===== src/rtl/rf_1p_arb_if.sv =====
// Bundle of the two requester ports, the clear control and the rf_1p-style memory port.
// The slave modport is the arbiter's view; master is the requester/memory side.
interface rf_1p_arb_if #(
    parameter int Word_Width = 32,
    parameter int Addr_Width = 8
);
    logic                  clr_i;
    logic                  clr_busy_o;

    logic                  a_req_i;
    logic                  a_we_i;
    logic [Addr_Width-1:0] a_addr_i;
    logic [Word_Width-1:0] a_data_i;
    logic                  a_gnt_o;
    logic                  a_rvld_o;

    logic                  b_req_i;
    logic                  b_we_i;
    logic [Addr_Width-1:0] b_addr_i;
    logic [Word_Width-1:0] b_data_i;
    logic                  b_gnt_o;
    logic                  b_rvld_o;

    logic [Word_Width-1:0] rdata_o;

    logic                  mem_cen_o;
    logic                  mem_wen_o;
    logic [Addr_Width-1:0] mem_addr_o;
    logic [Word_Width-1:0] mem_data_o;
    logic [Word_Width-1:0] mem_data_i;

    modport slave (
        input  clr_i,
        input  a_req_i, a_we_i, a_addr_i, a_data_i,
        input  b_req_i, b_we_i, b_addr_i, b_data_i,
        input  mem_data_i,
        output clr_busy_o,
        output a_gnt_o, a_rvld_o,
        output b_gnt_o, b_rvld_o,
        output rdata_o,
        output mem_cen_o, mem_wen_o, mem_addr_o, mem_data_o
    );

    modport master (
        output clr_i,
        output a_req_i, a_we_i, a_addr_i, a_data_i,
        output b_req_i, b_we_i, b_addr_i, b_data_i,
        output mem_data_i,
        input  clr_busy_o,
        input  a_gnt_o, a_rvld_o,
        input  b_gnt_o, b_rvld_o,
        input  rdata_o,
        input  mem_cen_o, mem_wen_o, mem_addr_o, mem_data_o
    );
endinterface


===== src/rtl/rf_1p_arb.sv =====
// Two-requester round-robin arbiter in front of a single-port register file,
// with a full-depth zero-fill sequencer.
//
// state    | meaning
// ---------+-------------------------------------------------------------
// ST_IDLE  | arbitrate A/B requests, one memory access per cycle
// ST_CLEAR | write zero to address cnt_q every cycle, requests held off
module rf_1p_arb #(
    parameter int Word_Width = 32,
    parameter int Addr_Width = 8
) (
    input  logic         clk,
    input  logic         rst,
    rf_1p_arb_if.slave   bus
);
    typedef enum logic {ST_IDLE, ST_CLEAR} state_t;

    localparam logic [Addr_Width-1:0] CntLast = '1;

    state_t                state_q, state_d;
    logic [Addr_Width-1:0] cnt_q, cnt_d;
    logic                  b_last_q, b_last_d;
    logic                  a_rvld_q, b_rvld_q;
    logic                  a_win, b_win;

    always_ff @(posedge clk or posedge rst) begin
        if (rst) begin
            state_q  <= ST_IDLE;
            cnt_q    <= '0;
            b_last_q <= 1'b1;
            a_rvld_q <= 1'b0;
            b_rvld_q <= 1'b0;
        end else begin
            state_q  <= state_d;
            cnt_q    <= cnt_d;
            b_last_q <= b_last_d;
            a_rvld_q <= a_win & ~bus.a_we_i;
            b_rvld_q <= b_win & ~bus.b_we_i;
        end
    end

    always_comb begin
        state_d        = state_q;
        cnt_d          = cnt_q;
        b_last_d       = b_last_q;
        a_win          = 1'b0;
        b_win          = 1'b0;
        bus.mem_cen_o  = 1'b1;
        bus.mem_wen_o  = 1'b1;
        bus.mem_addr_o = '0;
        bus.mem_data_o = '0;

        case (state_q)
            ST_IDLE: begin
                // rst gating keeps the memory port quiet while reset is held
                if (!rst) begin
                    a_win = bus.a_req_i & (~bus.b_req_i | b_last_q);
                    b_win = bus.b_req_i & ~a_win;
                end
                if (a_win) begin
                    bus.mem_cen_o  = 1'b0;
                    bus.mem_wen_o  = ~bus.a_we_i;
                    bus.mem_addr_o = bus.a_addr_i;
                    bus.mem_data_o = bus.a_we_i ? bus.a_data_i : '0;
                end else if (b_win) begin
                    bus.mem_cen_o  = 1'b0;
                    bus.mem_wen_o  = ~bus.b_we_i;
                    bus.mem_addr_o = bus.b_addr_i;
                    bus.mem_data_o = bus.b_we_i ? bus.b_data_i : '0;
                end
                if (a_win || b_win) begin
                    b_last_d = b_win;
                end
                if (bus.clr_i) begin
                    state_d = ST_CLEAR;
                    cnt_d   = '0;
                end
            end
            ST_CLEAR: begin
                bus.mem_cen_o  = 1'b0;
                bus.mem_wen_o  = 1'b0;
                bus.mem_addr_o = cnt_q;
                cnt_d          = cnt_q + 1'b1;
                if (cnt_q == CntLast) begin
                    state_d = ST_IDLE;
                end
            end
            default: begin
                state_d = ST_IDLE;
            end
        endcase
    end

    assign bus.a_gnt_o    = a_win;
    assign bus.b_gnt_o    = b_win;
    assign bus.a_rvld_o   = a_rvld_q;
    assign bus.b_rvld_o   = b_rvld_q;
    assign bus.clr_busy_o = (state_q == ST_CLEAR);
    assign bus.rdata_o    = bus.mem_data_i;
endmodule


===== src/flat_wrapper.sv =====
// flat-port wrapper written by rule: the top's interface ports become plain ports
module rf_1p_arb_flat 
#(
    parameter int Word_Width = 32,
    parameter int Addr_Width = 8
)
  (clk, rst, bus_clr_i, bus_a_req_i, bus_a_we_i, bus_a_addr_i, bus_a_data_i, bus_b_req_i, bus_b_we_i, bus_b_addr_i, bus_b_data_i, bus_mem_data_i, bus_clr_busy_o, bus_a_gnt_o, bus_a_rvld_o, bus_b_gnt_o, bus_b_rvld_o, bus_rdata_o, bus_mem_cen_o, bus_mem_wen_o, bus_mem_addr_o, bus_mem_data_o);
  rf_1p_arb_if #(.Word_Width(Word_Width), .Addr_Width(Addr_Width)) bus_i ();
  input  logic clk;
  input  logic rst;
  input wire logic [$bits(bus_i.clr_i)-1:0] bus_clr_i;
  input wire logic [$bits(bus_i.a_req_i)-1:0] bus_a_req_i;
  input wire logic [$bits(bus_i.a_we_i)-1:0] bus_a_we_i;
  input wire logic [$bits(bus_i.a_addr_i)-1:0] bus_a_addr_i;
  input wire logic [$bits(bus_i.a_data_i)-1:0] bus_a_data_i;
  input wire logic [$bits(bus_i.b_req_i)-1:0] bus_b_req_i;
  input wire logic [$bits(bus_i.b_we_i)-1:0] bus_b_we_i;
  input wire logic [$bits(bus_i.b_addr_i)-1:0] bus_b_addr_i;
  input wire logic [$bits(bus_i.b_data_i)-1:0] bus_b_data_i;
  input wire logic [$bits(bus_i.mem_data_i)-1:0] bus_mem_data_i;
  output wire logic [$bits(bus_i.clr_busy_o)-1:0] bus_clr_busy_o;
  output wire logic [$bits(bus_i.a_gnt_o)-1:0] bus_a_gnt_o;
  output wire logic [$bits(bus_i.a_rvld_o)-1:0] bus_a_rvld_o;
  output wire logic [$bits(bus_i.b_gnt_o)-1:0] bus_b_gnt_o;
  output wire logic [$bits(bus_i.b_rvld_o)-1:0] bus_b_rvld_o;
  output wire logic [$bits(bus_i.rdata_o)-1:0] bus_rdata_o;
  output wire logic [$bits(bus_i.mem_cen_o)-1:0] bus_mem_cen_o;
  output wire logic [$bits(bus_i.mem_wen_o)-1:0] bus_mem_wen_o;
  output wire logic [$bits(bus_i.mem_addr_o)-1:0] bus_mem_addr_o;
  output wire logic [$bits(bus_i.mem_data_o)-1:0] bus_mem_data_o;
  assign bus_i.clr_i = bus_clr_i;
  assign bus_i.a_req_i = bus_a_req_i;
  assign bus_i.a_we_i = bus_a_we_i;
  assign bus_i.a_addr_i = bus_a_addr_i;
  assign bus_i.a_data_i = bus_a_data_i;
  assign bus_i.b_req_i = bus_b_req_i;
  assign bus_i.b_we_i = bus_b_we_i;
  assign bus_i.b_addr_i = bus_b_addr_i;
  assign bus_i.b_data_i = bus_b_data_i;
  assign bus_i.mem_data_i = bus_mem_data_i;
  assign bus_clr_busy_o = bus_i.clr_busy_o;
  assign bus_a_gnt_o = bus_i.a_gnt_o;
  assign bus_a_rvld_o = bus_i.a_rvld_o;
  assign bus_b_gnt_o = bus_i.b_gnt_o;
  assign bus_b_rvld_o = bus_i.b_rvld_o;
  assign bus_rdata_o = bus_i.rdata_o;
  assign bus_mem_cen_o = bus_i.mem_cen_o;
  assign bus_mem_wen_o = bus_i.mem_wen_o;
  assign bus_mem_addr_o = bus_i.mem_addr_o;
  assign bus_mem_data_o = bus_i.mem_data_o;
  rf_1p_arb #(.Word_Width(Word_Width), .Addr_Width(Addr_Width)) u_core (.clk(clk), .rst(rst), .bus(bus_i));
endmodule

===== config.mk =====
export PLATFORM = ihp-sg13g2
export DESIGN_NAME = rf_1p_arb_flat
export DESIGN_NICKNAME = d
export VERILOG_FILES = /design/src/rtl/rf_1p_arb_if.sv /design/src/rtl/rf_1p_arb.sv /design/src/flat_wrapper.sv
export SDC_FILE = /design/constraint.sdc
export NUM_CORES = 1
export LEC_CHECK = 0
export BUFFER_PORTS_ARGS = -buffer_cell sg13g2_buf_2
export CAP_MARGIN = 25
export CORE_AREA = 18 18 105 142
export CTS_BUF_LIST = sg13g2_buf_2
export DETAILED_ROUTE_END_ITERATION = 12
export DIE_AREA = 0 0 123 160
export HOLD_SLACK_MARGIN = 0.06
export PLACE_DENSITY = 0.69
export SYNTH_ARGS = -nofsm -noshare
export SYNTH_HDL_FRONTEND = slang
export SYNTH_SLANG_ARGS = --single-unit

===== constraint.sdc =====
create_clock -name clk -period 1 [get_ports clk]
set_input_delay 0.2 -clock clk [delete_from_list [all_inputs] [get_ports clk]]
set_output_delay 0.2 -clock clk [all_outputs]
set_load 0.005 [all_outputs]

==> metrics.yaml, run 1 <==
routing:
  ant_nets: 0
  drtIter0Drc: 191
  drtPass1Iterations: 4
  viasPerCell: 6.22
  vias: 2527
  route.detailed.drc: 0
  wl_um: 11500
  wl_per_cell_um: 28.4
logic_synthesis:
  ys.warnings.count: 1
  synth_cell_types: 28
  synth_top_area_frac: 0.297
  synthesis.nets: 382
  synthTopCellsByArea: "nand4_1, dfrbpq_1, buf_1"
  synthXorXnorAreaFrac: 0.00476
  syn_avg_cell_area_um2: 11.6
  synth_comb_area_leader: "simple AND/OR/NAND/NOR gates"
  synth-compound-area-share: 0.137
  yosys.area_share.simple: 0.434
  yosysMostFrequentCell: "nand4_1"
  synth_area_leader_cell: "nand4_1"
  syn_area_um2: 3050
  yosysSeqAreaShare: 0.193
  post_synth_most_frequent_cells: "nand4_1, buf_1, a21oi_1, nand3_1, dfrbpq_1"
  synth_flop_cell: "dfrbpq_1"
  muxShareOfSynthArea: 0.00596
  synth_cells: 263
  ys_seq_elements: 12
place:
  place.gp.congestion: 0.562
  hpwl_um: 9490
  pre_cts_slack_ps: -225
  place_area_um2: 4460
  dp.cells: 399
  portBuffers: 133
global_routing:
  track_usage: 0.0754
  grt_first_pass_wirelength_um: 17000
  grt_pass1_vias: 2486
  grt_overflow_total: 0
  antenna_found_initial: 0
  grt_max_degree: 9
final_layout:
  nets: 527
  final_layout_size_suffix_gt1_frac: 0.470
  n_antenna_cell: 0
  area_growth_pct: 58.7
  post_layout_nonfiller_instances: 406
  utilization: 0.463
  design_area_um2: 4830
floorplanning:
  rows: 32
  initial_core_util: 0.291
  die_w_um: 123
  die_h_um: 160
  die_area_um2: 19700
  pin_count: 198
  tap_cells: 0
  coreArea_um2: 10500
timing:
  rsz0062_at_grt: "true"
  fin_skew_ps: 4.46
  finalCritPeriodShare: 1.18
  worstMarginPinSlew_ps: 294
  worst_slack_ps: -184
  max_freq_mhz: 845
  setup_viol: 42
  slew_headroom: 0.883
  drv_fanout: 0
  drv_slew: 0
  period_needed_ps: 1180
  hold_viol: 0
worst_hold_path:
  min_from: "bus_clr_i"
  hold_path_end: "u_core.cnt_q[3]"
  hold_depth: 3
  hp-class: "input pin to flop"
power_and_ir_drop:
  leakage_nw: 388
  power_density_nw_per_um2: 475
  vdd_ir_drop_max_uv: 2600
  power.total_mw: 2.30
clocking:
  root_buffer: "buf_2"
  cts_buffers: 3
  clock_latency_ps: 170
  cts_tree: "built"
  holdBufCountCts: 0
  cts_num_sinks: 12
  path_clk_slew_ps: 70
  h-tree-depth: 1
  ctsLongestPathBuffers: 2
worst_setup_path:
  r2r_end: "u_core.cnt_q[1]"
  rr_startpoint: "u_core.bus.clr_busy_o"
  crit_type: "flop to primary output"
  path_cells: "nand2b_2 > buf_8 > buf_1 > nand4_1 > a21oi_1 > buf_2"
  crit_family: "buffers and inverters"
  required_ps: 800
  crit_path_top_delay_cell: "dfrbpq_2"
  arrival_ps: 980
  crit_fanout: 7
  endpoint_kind: "primary output"
  worst-path-buf-inv: 3
  max_stage_delay_ps: 210
  r2r_slack_ps: 80
  reg2regPathDepth: 4
  startpoint_type: "flop"
outcome:
  status: "finished with violations"
  violations: "setup timing"
run:
  maxCapViolations: 0
## state kept, by name, indices dropped and copies added, names as in the netlist
name and cells:
u_core.b_last_q 1, u_core.bus.a_rvld_o 1, u_core.bus.b_rvld_o 1, u_core.bus.clr_busy_o 1
u_core.cnt_q 8
## tightest hold or removal path: stages
cell and delay [ps]:
buf_2 70, nor2b_1 30, mux2_1 100
## where the power goes
part / total [mW] / internal [mW] / switching, mW
clock: 0.164 / 0.0603 / 0.103
sequential: 0.997 / 0.873 / 0.124
combinational: 1.13 / 0.638 / 0.496
## layer usage
metal   GRT usage  wire length (um)  up-vias
Metal1          -                 -     1263
Metal2      0.209              6440     1161
Metal3      0.104              4640      101
Metal4    0.00260               460        2
Metal5          0                 1        -
## placed cells by master (no fill, tap or decap), drive strengths merged, types with 4 or more instances in the layout
master	instances
a21oi	36
nand2	11
dfrbpq	12
nor2	4
o21ai	6
buf	210
nand3	14
nand4	83
inv	8
nor2b	5
## what timing repair did
item	4_1_cts	5_1_grt
gates cloned	0	0
setup buffers	3	2
resized for setup	14	27
endpoints found under the hold margin	0	0
pin swaps	63	35
setup endpoints to repair	45	46
## final cells by class
cell class | count | area (um^2)
flip-flops and latches | 12 | 591
fillers | 644 | 5620
clock buffers | 3 | 27.2
inverters | 8 | 49.0
repair buffers | 207 | 2380
multi-input cells | 176 | 1790
## through the flow
step / hold slack, ps / setup TNS, ps
5_1_grt: 264 / -8620
2_1_floorplan: 299 / 0
3_3_place_gp: 314 / -5370
3_5_place_dp: 317 / -6730
6_report: 254 / -5760
4_1_cts: 253 / -6830
## logic make-up (layout without fill, tap and decap cells)
family | count (synthesis) | count (layout)
and+or+nand+nor | 129 | 129
buffers and inverters | 75 | 218
AOI/OAI and AO/OA | 45 | 45
DFF | 12 | 12
xor gates and xnor gates | 1 | 1
muxes | 1 | 1
## how the worst max path moves through the flow
stage	slack (ps)	startpoint	end	cells after the start
floorplan	100	bus_a_req_i	bus_mem_data_o[22]	5
global placement	-160	bus_b_req_i	bus_mem_data_o[31]	7
detailed placement	-220	bus_a_req_i	bus_mem_data_o[28]	7
CTS	-200	u_core.b_last_q	bus_mem_data_o[0]	6
global route	-260	u_core.b_last_q	bus_mem_data_o[7]	6
finish	-180	u_core.b_last_q	bus_mem_data_o[24]	6
Note: power is estimated with default switching activity, not from simulation.
==> run 2: changes to the inputs <==
- CORE_AREA: 18 18 105 142 -> 18 18 93 126
- DIE_AREA: 0 0 123 160 -> 0 0 111 144
- PLACE_DENSITY: 0.69 -> 0.88
==> metrics.yaml, run 2 (synthesized netlist as in run 1, its figures left out) <==
outcome:
  status: "finished with violations"  # unchanged
  violations: "setup timing"  # unchanged
final_layout:
  post_layout_nonfiller_instances: 403  # was 406
  final_layout_size_suffix_gt1_frac: 0.452  # was 0.470
  fillers: 456  # was 644
  n_antenna_cell: 0  # unchanged
  regMostFlops: "u_core.cnt_q"  # unchanged
  final_cell_mix: "buf_2, nand4_1, a21oi_1"  # unchanged
  area_growth_pct: 53.3  # was 58.7%
  utilization: 0.593  # was 0.463
  largest_reg_flops: 8  # unchanged
  nets: 524  # was 527
  final_common_cell: "buf_2"  # unchanged
global_routing:
  antenna_found_initial: 0  # unchanged
  grt_max_degree: 9  # unchanged
  grt_first_pass_wirelength_um: 16300  # was 17000 um
  grt_overflow_total: 0  # unchanged
  grt_pass1_vias: 2408  # was 2486
  track_usage: 0.0894  # was 0.0754
timing:
  fin_skew_ps: 4.03  # was 4.46 ps
  hold_viol: 0  # unchanged
  drv_fanout: 0  # unchanged
  worst_slack_ps: -183  # was -184 ps
  slew_headroom: 0.911  # was 0.883
  finalSetupTns_ps: -5800  # was -5760 ps
  setup_viol: 42  # unchanged
  finalCritPeriodShare: 1.18  # about the same
  max_freq_mhz: 845  # about the same
  period_needed_ps: 1180  # about the same
  drv_slew: 0  # unchanged
  worstMarginPinSlew_ps: 222  # was 294 ps
  holdWs_ps: 225  # was 254 ps
  rsz0062_at_grt: "true"  # unchanged
floorplanning:
  initial_core_util: 0.387  # was 0.291
  die_area_um2: 16000  # was 19700 um^2
  rows: 28  # was 32
  coreArea_um2: 7870  # was 10500 um^2
  pin_count: 198  # unchanged
  die_w_um: 111  # was 123 um
  die_h_um: 144  # was 160 um
  tap_cells: 0  # unchanged
routing:
  viasPerCell: 6.47  # was 6.22
  route.detailed.drc: 0  # unchanged
  drtPass1Iterations: 5  # was 4
  wl_um: 10800  # was 11500 um
  ant_nets: 0  # unchanged
  drtIter0Drc: 259  # was 191
  wl_per_cell_um: 26.7  # was 28.4 um
  vias: 2608  # was 2527
power_and_ir_drop:
  seqPwrFrac: 0.454  # was 0.434
  power.total_mw: 2.23  # was 2.30 mW
  power_density_nw_per_um2: 478  # was 475 nW/um^2
  combPwrFrac: 0.476  # was 0.494
  power.share.clock: 0.070  # was 0.071
  leakage_nw: 235  # was 388 nW
  p_sw_frac: 0.311  # was 0.315
  p_sw_mw: 0.695  # was 0.723 mW
  p_int_mw: 1.54  # was 1.57 mW
  vdd_ir_drop_max_uv: 2530  # was 2600 uV
clocking:
  cts_num_sinks: 12  # unchanged
  h-tree-depth: 1  # unchanged
  ctsLongestPathBuffers: 2  # unchanged
  path_clk_slew_ps: 60  # was 70 ps
  clock_latency_ps: 170  # about the same
  cts_tree: "built"  # unchanged
  cts_buffers: 3  # unchanged
  root_buffer: "buf_2"  # unchanged
place:
  dp.cells: 390  # was 399
  place.gp.congestion: 0.582  # was 0.562
  portBuffers: 133  # unchanged
  hpwl_um: 9170  # was 9490 um
worst_setup_path:
  crit_fanout: 7  # unchanged
  endpoint_kind: "primary output"  # unchanged
  arrival_ps: 980  # about the same
  crit_type: "flop to primary output"  # unchanged
  startpoint_type: "flop"  # unchanged
  required_ps: 800  # about the same
worst_hold_path:
  hp-class: "input pin to flop"  # unchanged
run:
  maxCapViolations: 0  # unchanged
[run 2: cell count changes in the layout (fill, tap and decap cells not counted), sizes merged]
cell,previous run,this run
buf,210,207
[run 2: path summary, 6_finish.rpt]
| path | start | depth (start not counted) | slack, ps | to |
|---|---|---|---|---|
| max in group asynchronous | rst | 4 | 350 | u_core.bus.clr_busy_o |
| max reg2reg | u_core.bus.clr_busy_o | 4 | 60 | u_core.cnt_q[6] |
| min reg2reg | u_core.b_last_q | 1 | 340 | u_core.b_last_q |
| min | bus_a_we_i | 2 | 230 | u_core.bus.a_rvld_o |
| min in group asynchronous | rst | 3 | 360 | u_core.bus.a_rvld_o |
| max | u_core.b_last_q | 6 | -180 | bus_mem_data_o[6] |
[run 2: cell type report]
type	count	area [um^2]	area share
multi-input combinational	176	1800	0.385
clock buffer	3	27.2	0.00583
timing repair buffer	204	2210	0.472
inverter	8	49.0	0.0105
sequential	12	590	0.126
[run 2: metrics by stage]
stage | cell area [um^2] | worst slack [ps]
CTS | 4580 | -213
floorplan | 3050 | 101
global placement | 4350 | -162
detailed placement | 4350 | -216
finish | 4670 | -183
global route | 4670 | -258
[run 2: power groups by stage]
stage                     logic (mW)  clock network (mW)  registers, mW
after floorplan                0.515                   0          0.980
after global placement         0.903                   0           1.01
after detailed placement       0.934                   0           1.02
after CTS                       1.02               0.154           1.01
after global routing            1.15               0.175           1.03
final                           1.06               0.155           1.01
[run 2: what timing repair did]
item | 4_1_cts | 5_1_grt
gates cloned | 0 | 0
setup endpoints to repair | 44 | 48
resized for setup | 18 | 10
pin swaps | 79 | 9
hold buffers | 0 | 0
setup buffers | 7 | 4
[run 2: critical path, stage by stage (launching register included)]
cell	delay, ps
dfrbpq_2	210
nand2b_2	100
buf_8	100
buf_16	80
nand4_1	110
a21oi_1	110
buf_2	100
[run 2: layer usage]
metal,wire (um),track usage
Metal5,8,0
Metal4,743,0.00146
Metal2,5780,0.249
Metal3,4230,0.122
==> run 3: changes to the inputs <==
- ABC_AREA: unset -> 1
- CORE_AREA: 18 18 93 126 -> 18 18 91 122
- CTS_BUF_LIST: sg13g2_buf_2 -> sg13g2_buf_4 sg13g2_buf_8 sg13g2_buf_16
- DIE_AREA: 0 0 111 144 -> 0 0 109 140
- PLACE_DENSITY: 0.88 -> 0.85
- SLEW_MARGIN: unset -> 20
==> metrics.yaml, run 3 <==
logic_synthesis:
  synth_area_leader_cell: "dfrbpq_1"  # was nand4_1
  synth_cell_types: 21  # was 28
  synth_flop_cell: "dfrbpq_1"  # unchanged
  synth_cells: 212  # was 263
  post_synth_most_frequent_cells: "nor2_1, buf_1, a22oi_1, nand2_1, inv_1"  # was nand4_1, buf_1, a21oi_1, nand3_1, dfrbpq_1
  syn_avg_cell_area_um2: 11.7  # was 11.6 um^2
  yosysSeqAreaShare: 0.237  # was 0.193
  yosysMostFrequentCell: "nor2_1"  # was nand4_1
  synthesis.nets: 331  # was 382
  yosys.area_share.simple: 0.278  # was 0.434
  syn_area_um2: 2490  # was 3050 um^2
  synth_comb_area_leader: "simple AND/OR/NAND/NOR gates"  # unchanged
  synth-compound-area-share: 0.208  # was 0.137
  ys_seq_elements: 12  # unchanged
  ys.warnings.count: 1  # unchanged
  synthXorXnorAreaFrac: 0  # was 0.00476
  synthTopCellsByArea: "dfrbpq_1, a22oi_1, nor2_1"  # was nand4_1, dfrbpq_1, buf_1
  muxShareOfSynthArea: 0  # was 0.00596
  synth_top_area_frac: 0.237  # was 0.297
global_routing:
  grt_max_degree: 9  # unchanged
  grt_pass1_vias: 1777  # was 2408
  track_usage: 0.0705  # was 0.0894
  grt_first_pass_wirelength_um: 11900  # was 16300 um
  grt_overflow_total: 0  # unchanged
  antenna_found_initial: 0  # unchanged
place:
  portBuffers: 133  # unchanged
  place.gp.congestion: 0.584  # was 0.582
  hpwl_um: 7020  # was 9170 um
  pre_cts_slack_ps: -222  # was -216 ps
routing:
  vias: 1807  # was 2608
  route.detailed.drc: 0  # unchanged
  wl_per_cell_um: 23.5  # was 26.7 um
  viasPerCell: 5.22  # was 6.47
  ant_nets: 0  # unchanged
  drtIter0Drc: 81  # was 259
  wl_um: 8150  # was 10800 um
  drtPass1Iterations: 4  # was 5
timing:
  worstMarginPinSlew_ps: 227  # was 222 ps
  rsz0062_at_grt: "true"  # unchanged
  hold_viol: 0  # unchanged
  drv_fanout: 0  # unchanged
  max_freq_mhz: 813  # was 845 MHz
  slew_headroom: 0.910  # was 0.911
  setup_viol: 44  # was 42
  fin_skew_ps: 2.58  # was 4.03 ps
  period_needed_ps: 1230  # was 1180 ps
  holdWs_ps: 149  # was 225 ps
  worst_slack_ps: -230  # was -183 ps
  drv_slew: 0  # unchanged
  finalCritPeriodShare: 1.23  # was 1.18
power_and_ir_drop:
  seqPwrFrac: 0.547  # was 0.454
  vdd_ir_drop_max_uv: 1380  # was 2530 uV
  power.share.clock: 0.132  # was 0.070
  p_int_mw: 1.18  # was 1.54 mW
  leakage_nw: 258  # was 235 nW
  combPwrFrac: 0.321  # was 0.476
  p_sw_mw: 0.383  # was 0.695 mW
  power_density_nw_per_um2: 423  # was 478 nW/um^2
  p_sw_frac: 0.245  # was 0.311
  power.total_mw: 1.56  # was 2.23 mW
worst_setup_path:
  required_ps: 800  # about the same
  arrival_ps: 1030  # was 980 ps
  endpoint_kind: "primary output"  # unchanged
  crit_type: "flop to primary output"  # unchanged
  crit_fanout: 7  # unchanged
  startpoint_type: "flop"  # unchanged
clocking:
  holdBufCountCts: 0  # unchanged
  cts_tree: "built"  # unchanged
  clock_latency_ps: 170  # about the same
  h-tree-depth: 1  # unchanged
  ctsLongestPathBuffers: 2  # unchanged
  cts_num_sinks: 12  # unchanged
  cts_buffers: 3  # unchanged
  root_buffer: "buf_4"  # was buf_2
  path_clk_slew_ps: 40  # was 60 ps
outcome:
  status: "finished with violations"  # unchanged
  violations: "setup timing"  # unchanged
run:
  maxCapViolations: 0  # unchanged
floorplanning:
  rows: 27  # was 28
  coreArea_um2: 7400  # was 7870 um^2
  pin_count: 198  # unchanged
  die_w_um: 109  # was 111 um
  tap_cells: 0  # unchanged
  die_h_um: 140  # was 144 um
  die_area_um2: 15300  # was 16000 um^2
  initial_core_util: 0.336  # was 0.387
final_layout:
  fillers: 457  # was 456
  n_antenna_cell: 0  # unchanged
  final_common_cell: "buf_2"  # unchanged
  final_cell_mix: "buf_2, nor2_1, a22oi_1"  # was buf_2, nand4_1, a21oi_1
  area_growth_pct: 48.9  # was 53.3%
  utilization: 0.500  # was 0.593
  final_layout_size_suffix_gt1_frac: 0.529  # was 0.452
  largest_reg_flops: 8  # unchanged
  nets: 467  # was 524
  regMostFlops: "u_core.cnt_q"  # unchanged
worst_hold_path:
  hp-class: "input pin to flop"  # unchanged
[run 3: changes by cell type in the layout (fill, tap and decap cells not counted), sizes merged, moves of 10 or more]
cell	before	now
a21oi	36	8
a22oi	1	35
buf	207	179
inv	8	18
nand2	11	30
nand4	83	0
nor2	4	41
[run 3: worst max-delay path, cell delays in order (launching register included)]
cell and delay (ps):
dfrbpq_2 190, a21oi_2 70, nor2b_2 60, and2_2 180, buf_2 130, a22oi_1 60, nor2_1 70, buf_2 90
[run 3: routing by layer]
layer / global-route usage / share of wire / vias up / wire length, um
Metal2: 0.189 / 0.53 / 792 / 4300
Metal1: - / - / 955 / -
Metal4: 0.00512 / 0.044 / 0 / 361
Metal3: 0.101 / 0.43 / 60 / 3490
Metal5: 0 / 0 / - / 0
[run 3: cell type report]
class / count / area [um^2] / share of cell area
multi-input combinational: 137 / 1240 / 0.336
inverter: 18 / 109 / 0.0294
timing repair buffer: 176 / 1710 / 0.463
clock buffer: 3 / 43.5 / 0.0118
sequential: 12 / 593 / 0.160
[run 3: path summary, 6_finish.rpt]
kind,slack (ps),from,depth (start not counted),endpoint
min reg2reg,300,u_core.cnt_q[1],1,u_core.cnt_q[1]
max reg2reg,70,u_core.b_last_q,7,u_core.b_last_q
max,-230,u_core.b_last_q,7,bus_mem_data_o[14]
min,150,bus_a_we_i,2,u_core.bus.a_rvld_o
min in group asynchronous,460,rst,4,u_core.b_last_q
max in group asynchronous,240,rst,5,u_core.cnt_q[6]
[run 3: logic make-up after synthesis]
| family | Yosys count |
|---|---|
| AOI/OAI and AO/OA | 49 |
| buffers and inverters | 63 |
| and+or+nand+nor | 88 |
| DFF | 12 |
[run 3: what timing repair did]
item                                    CTS  global route
pin swaps                                 4             8
endpoints found under the setup margin   45            51
cloned                                    0             0
setup buffers                             2             3
gates resized for setup                  16            13
[run 3: stage by stage]
stage,setup TNS (ps),std cells,area [um^2]
finish,-8370,346,3700
global route,-12050,346,3700
CTS,-8420,345,3640
detailed placement,-6960,340,3510
global placement,-6050,340,3510
floorplan,0,212,2490
[run 3: power groups by stage]
stage | sequential [mW] | combinational, mW | clock (mW)
after global routing | 0.866 | 0.554 | 0.229
after detailed placement | 0.855 | 0.481 | 0
after CTS | 0.850 | 0.494 | 0.207
after global placement | 0.852 | 0.461 | 0
final | 0.855 | 0.503 | 0.206
after floorplan | 0.840 | 0.291 | 0
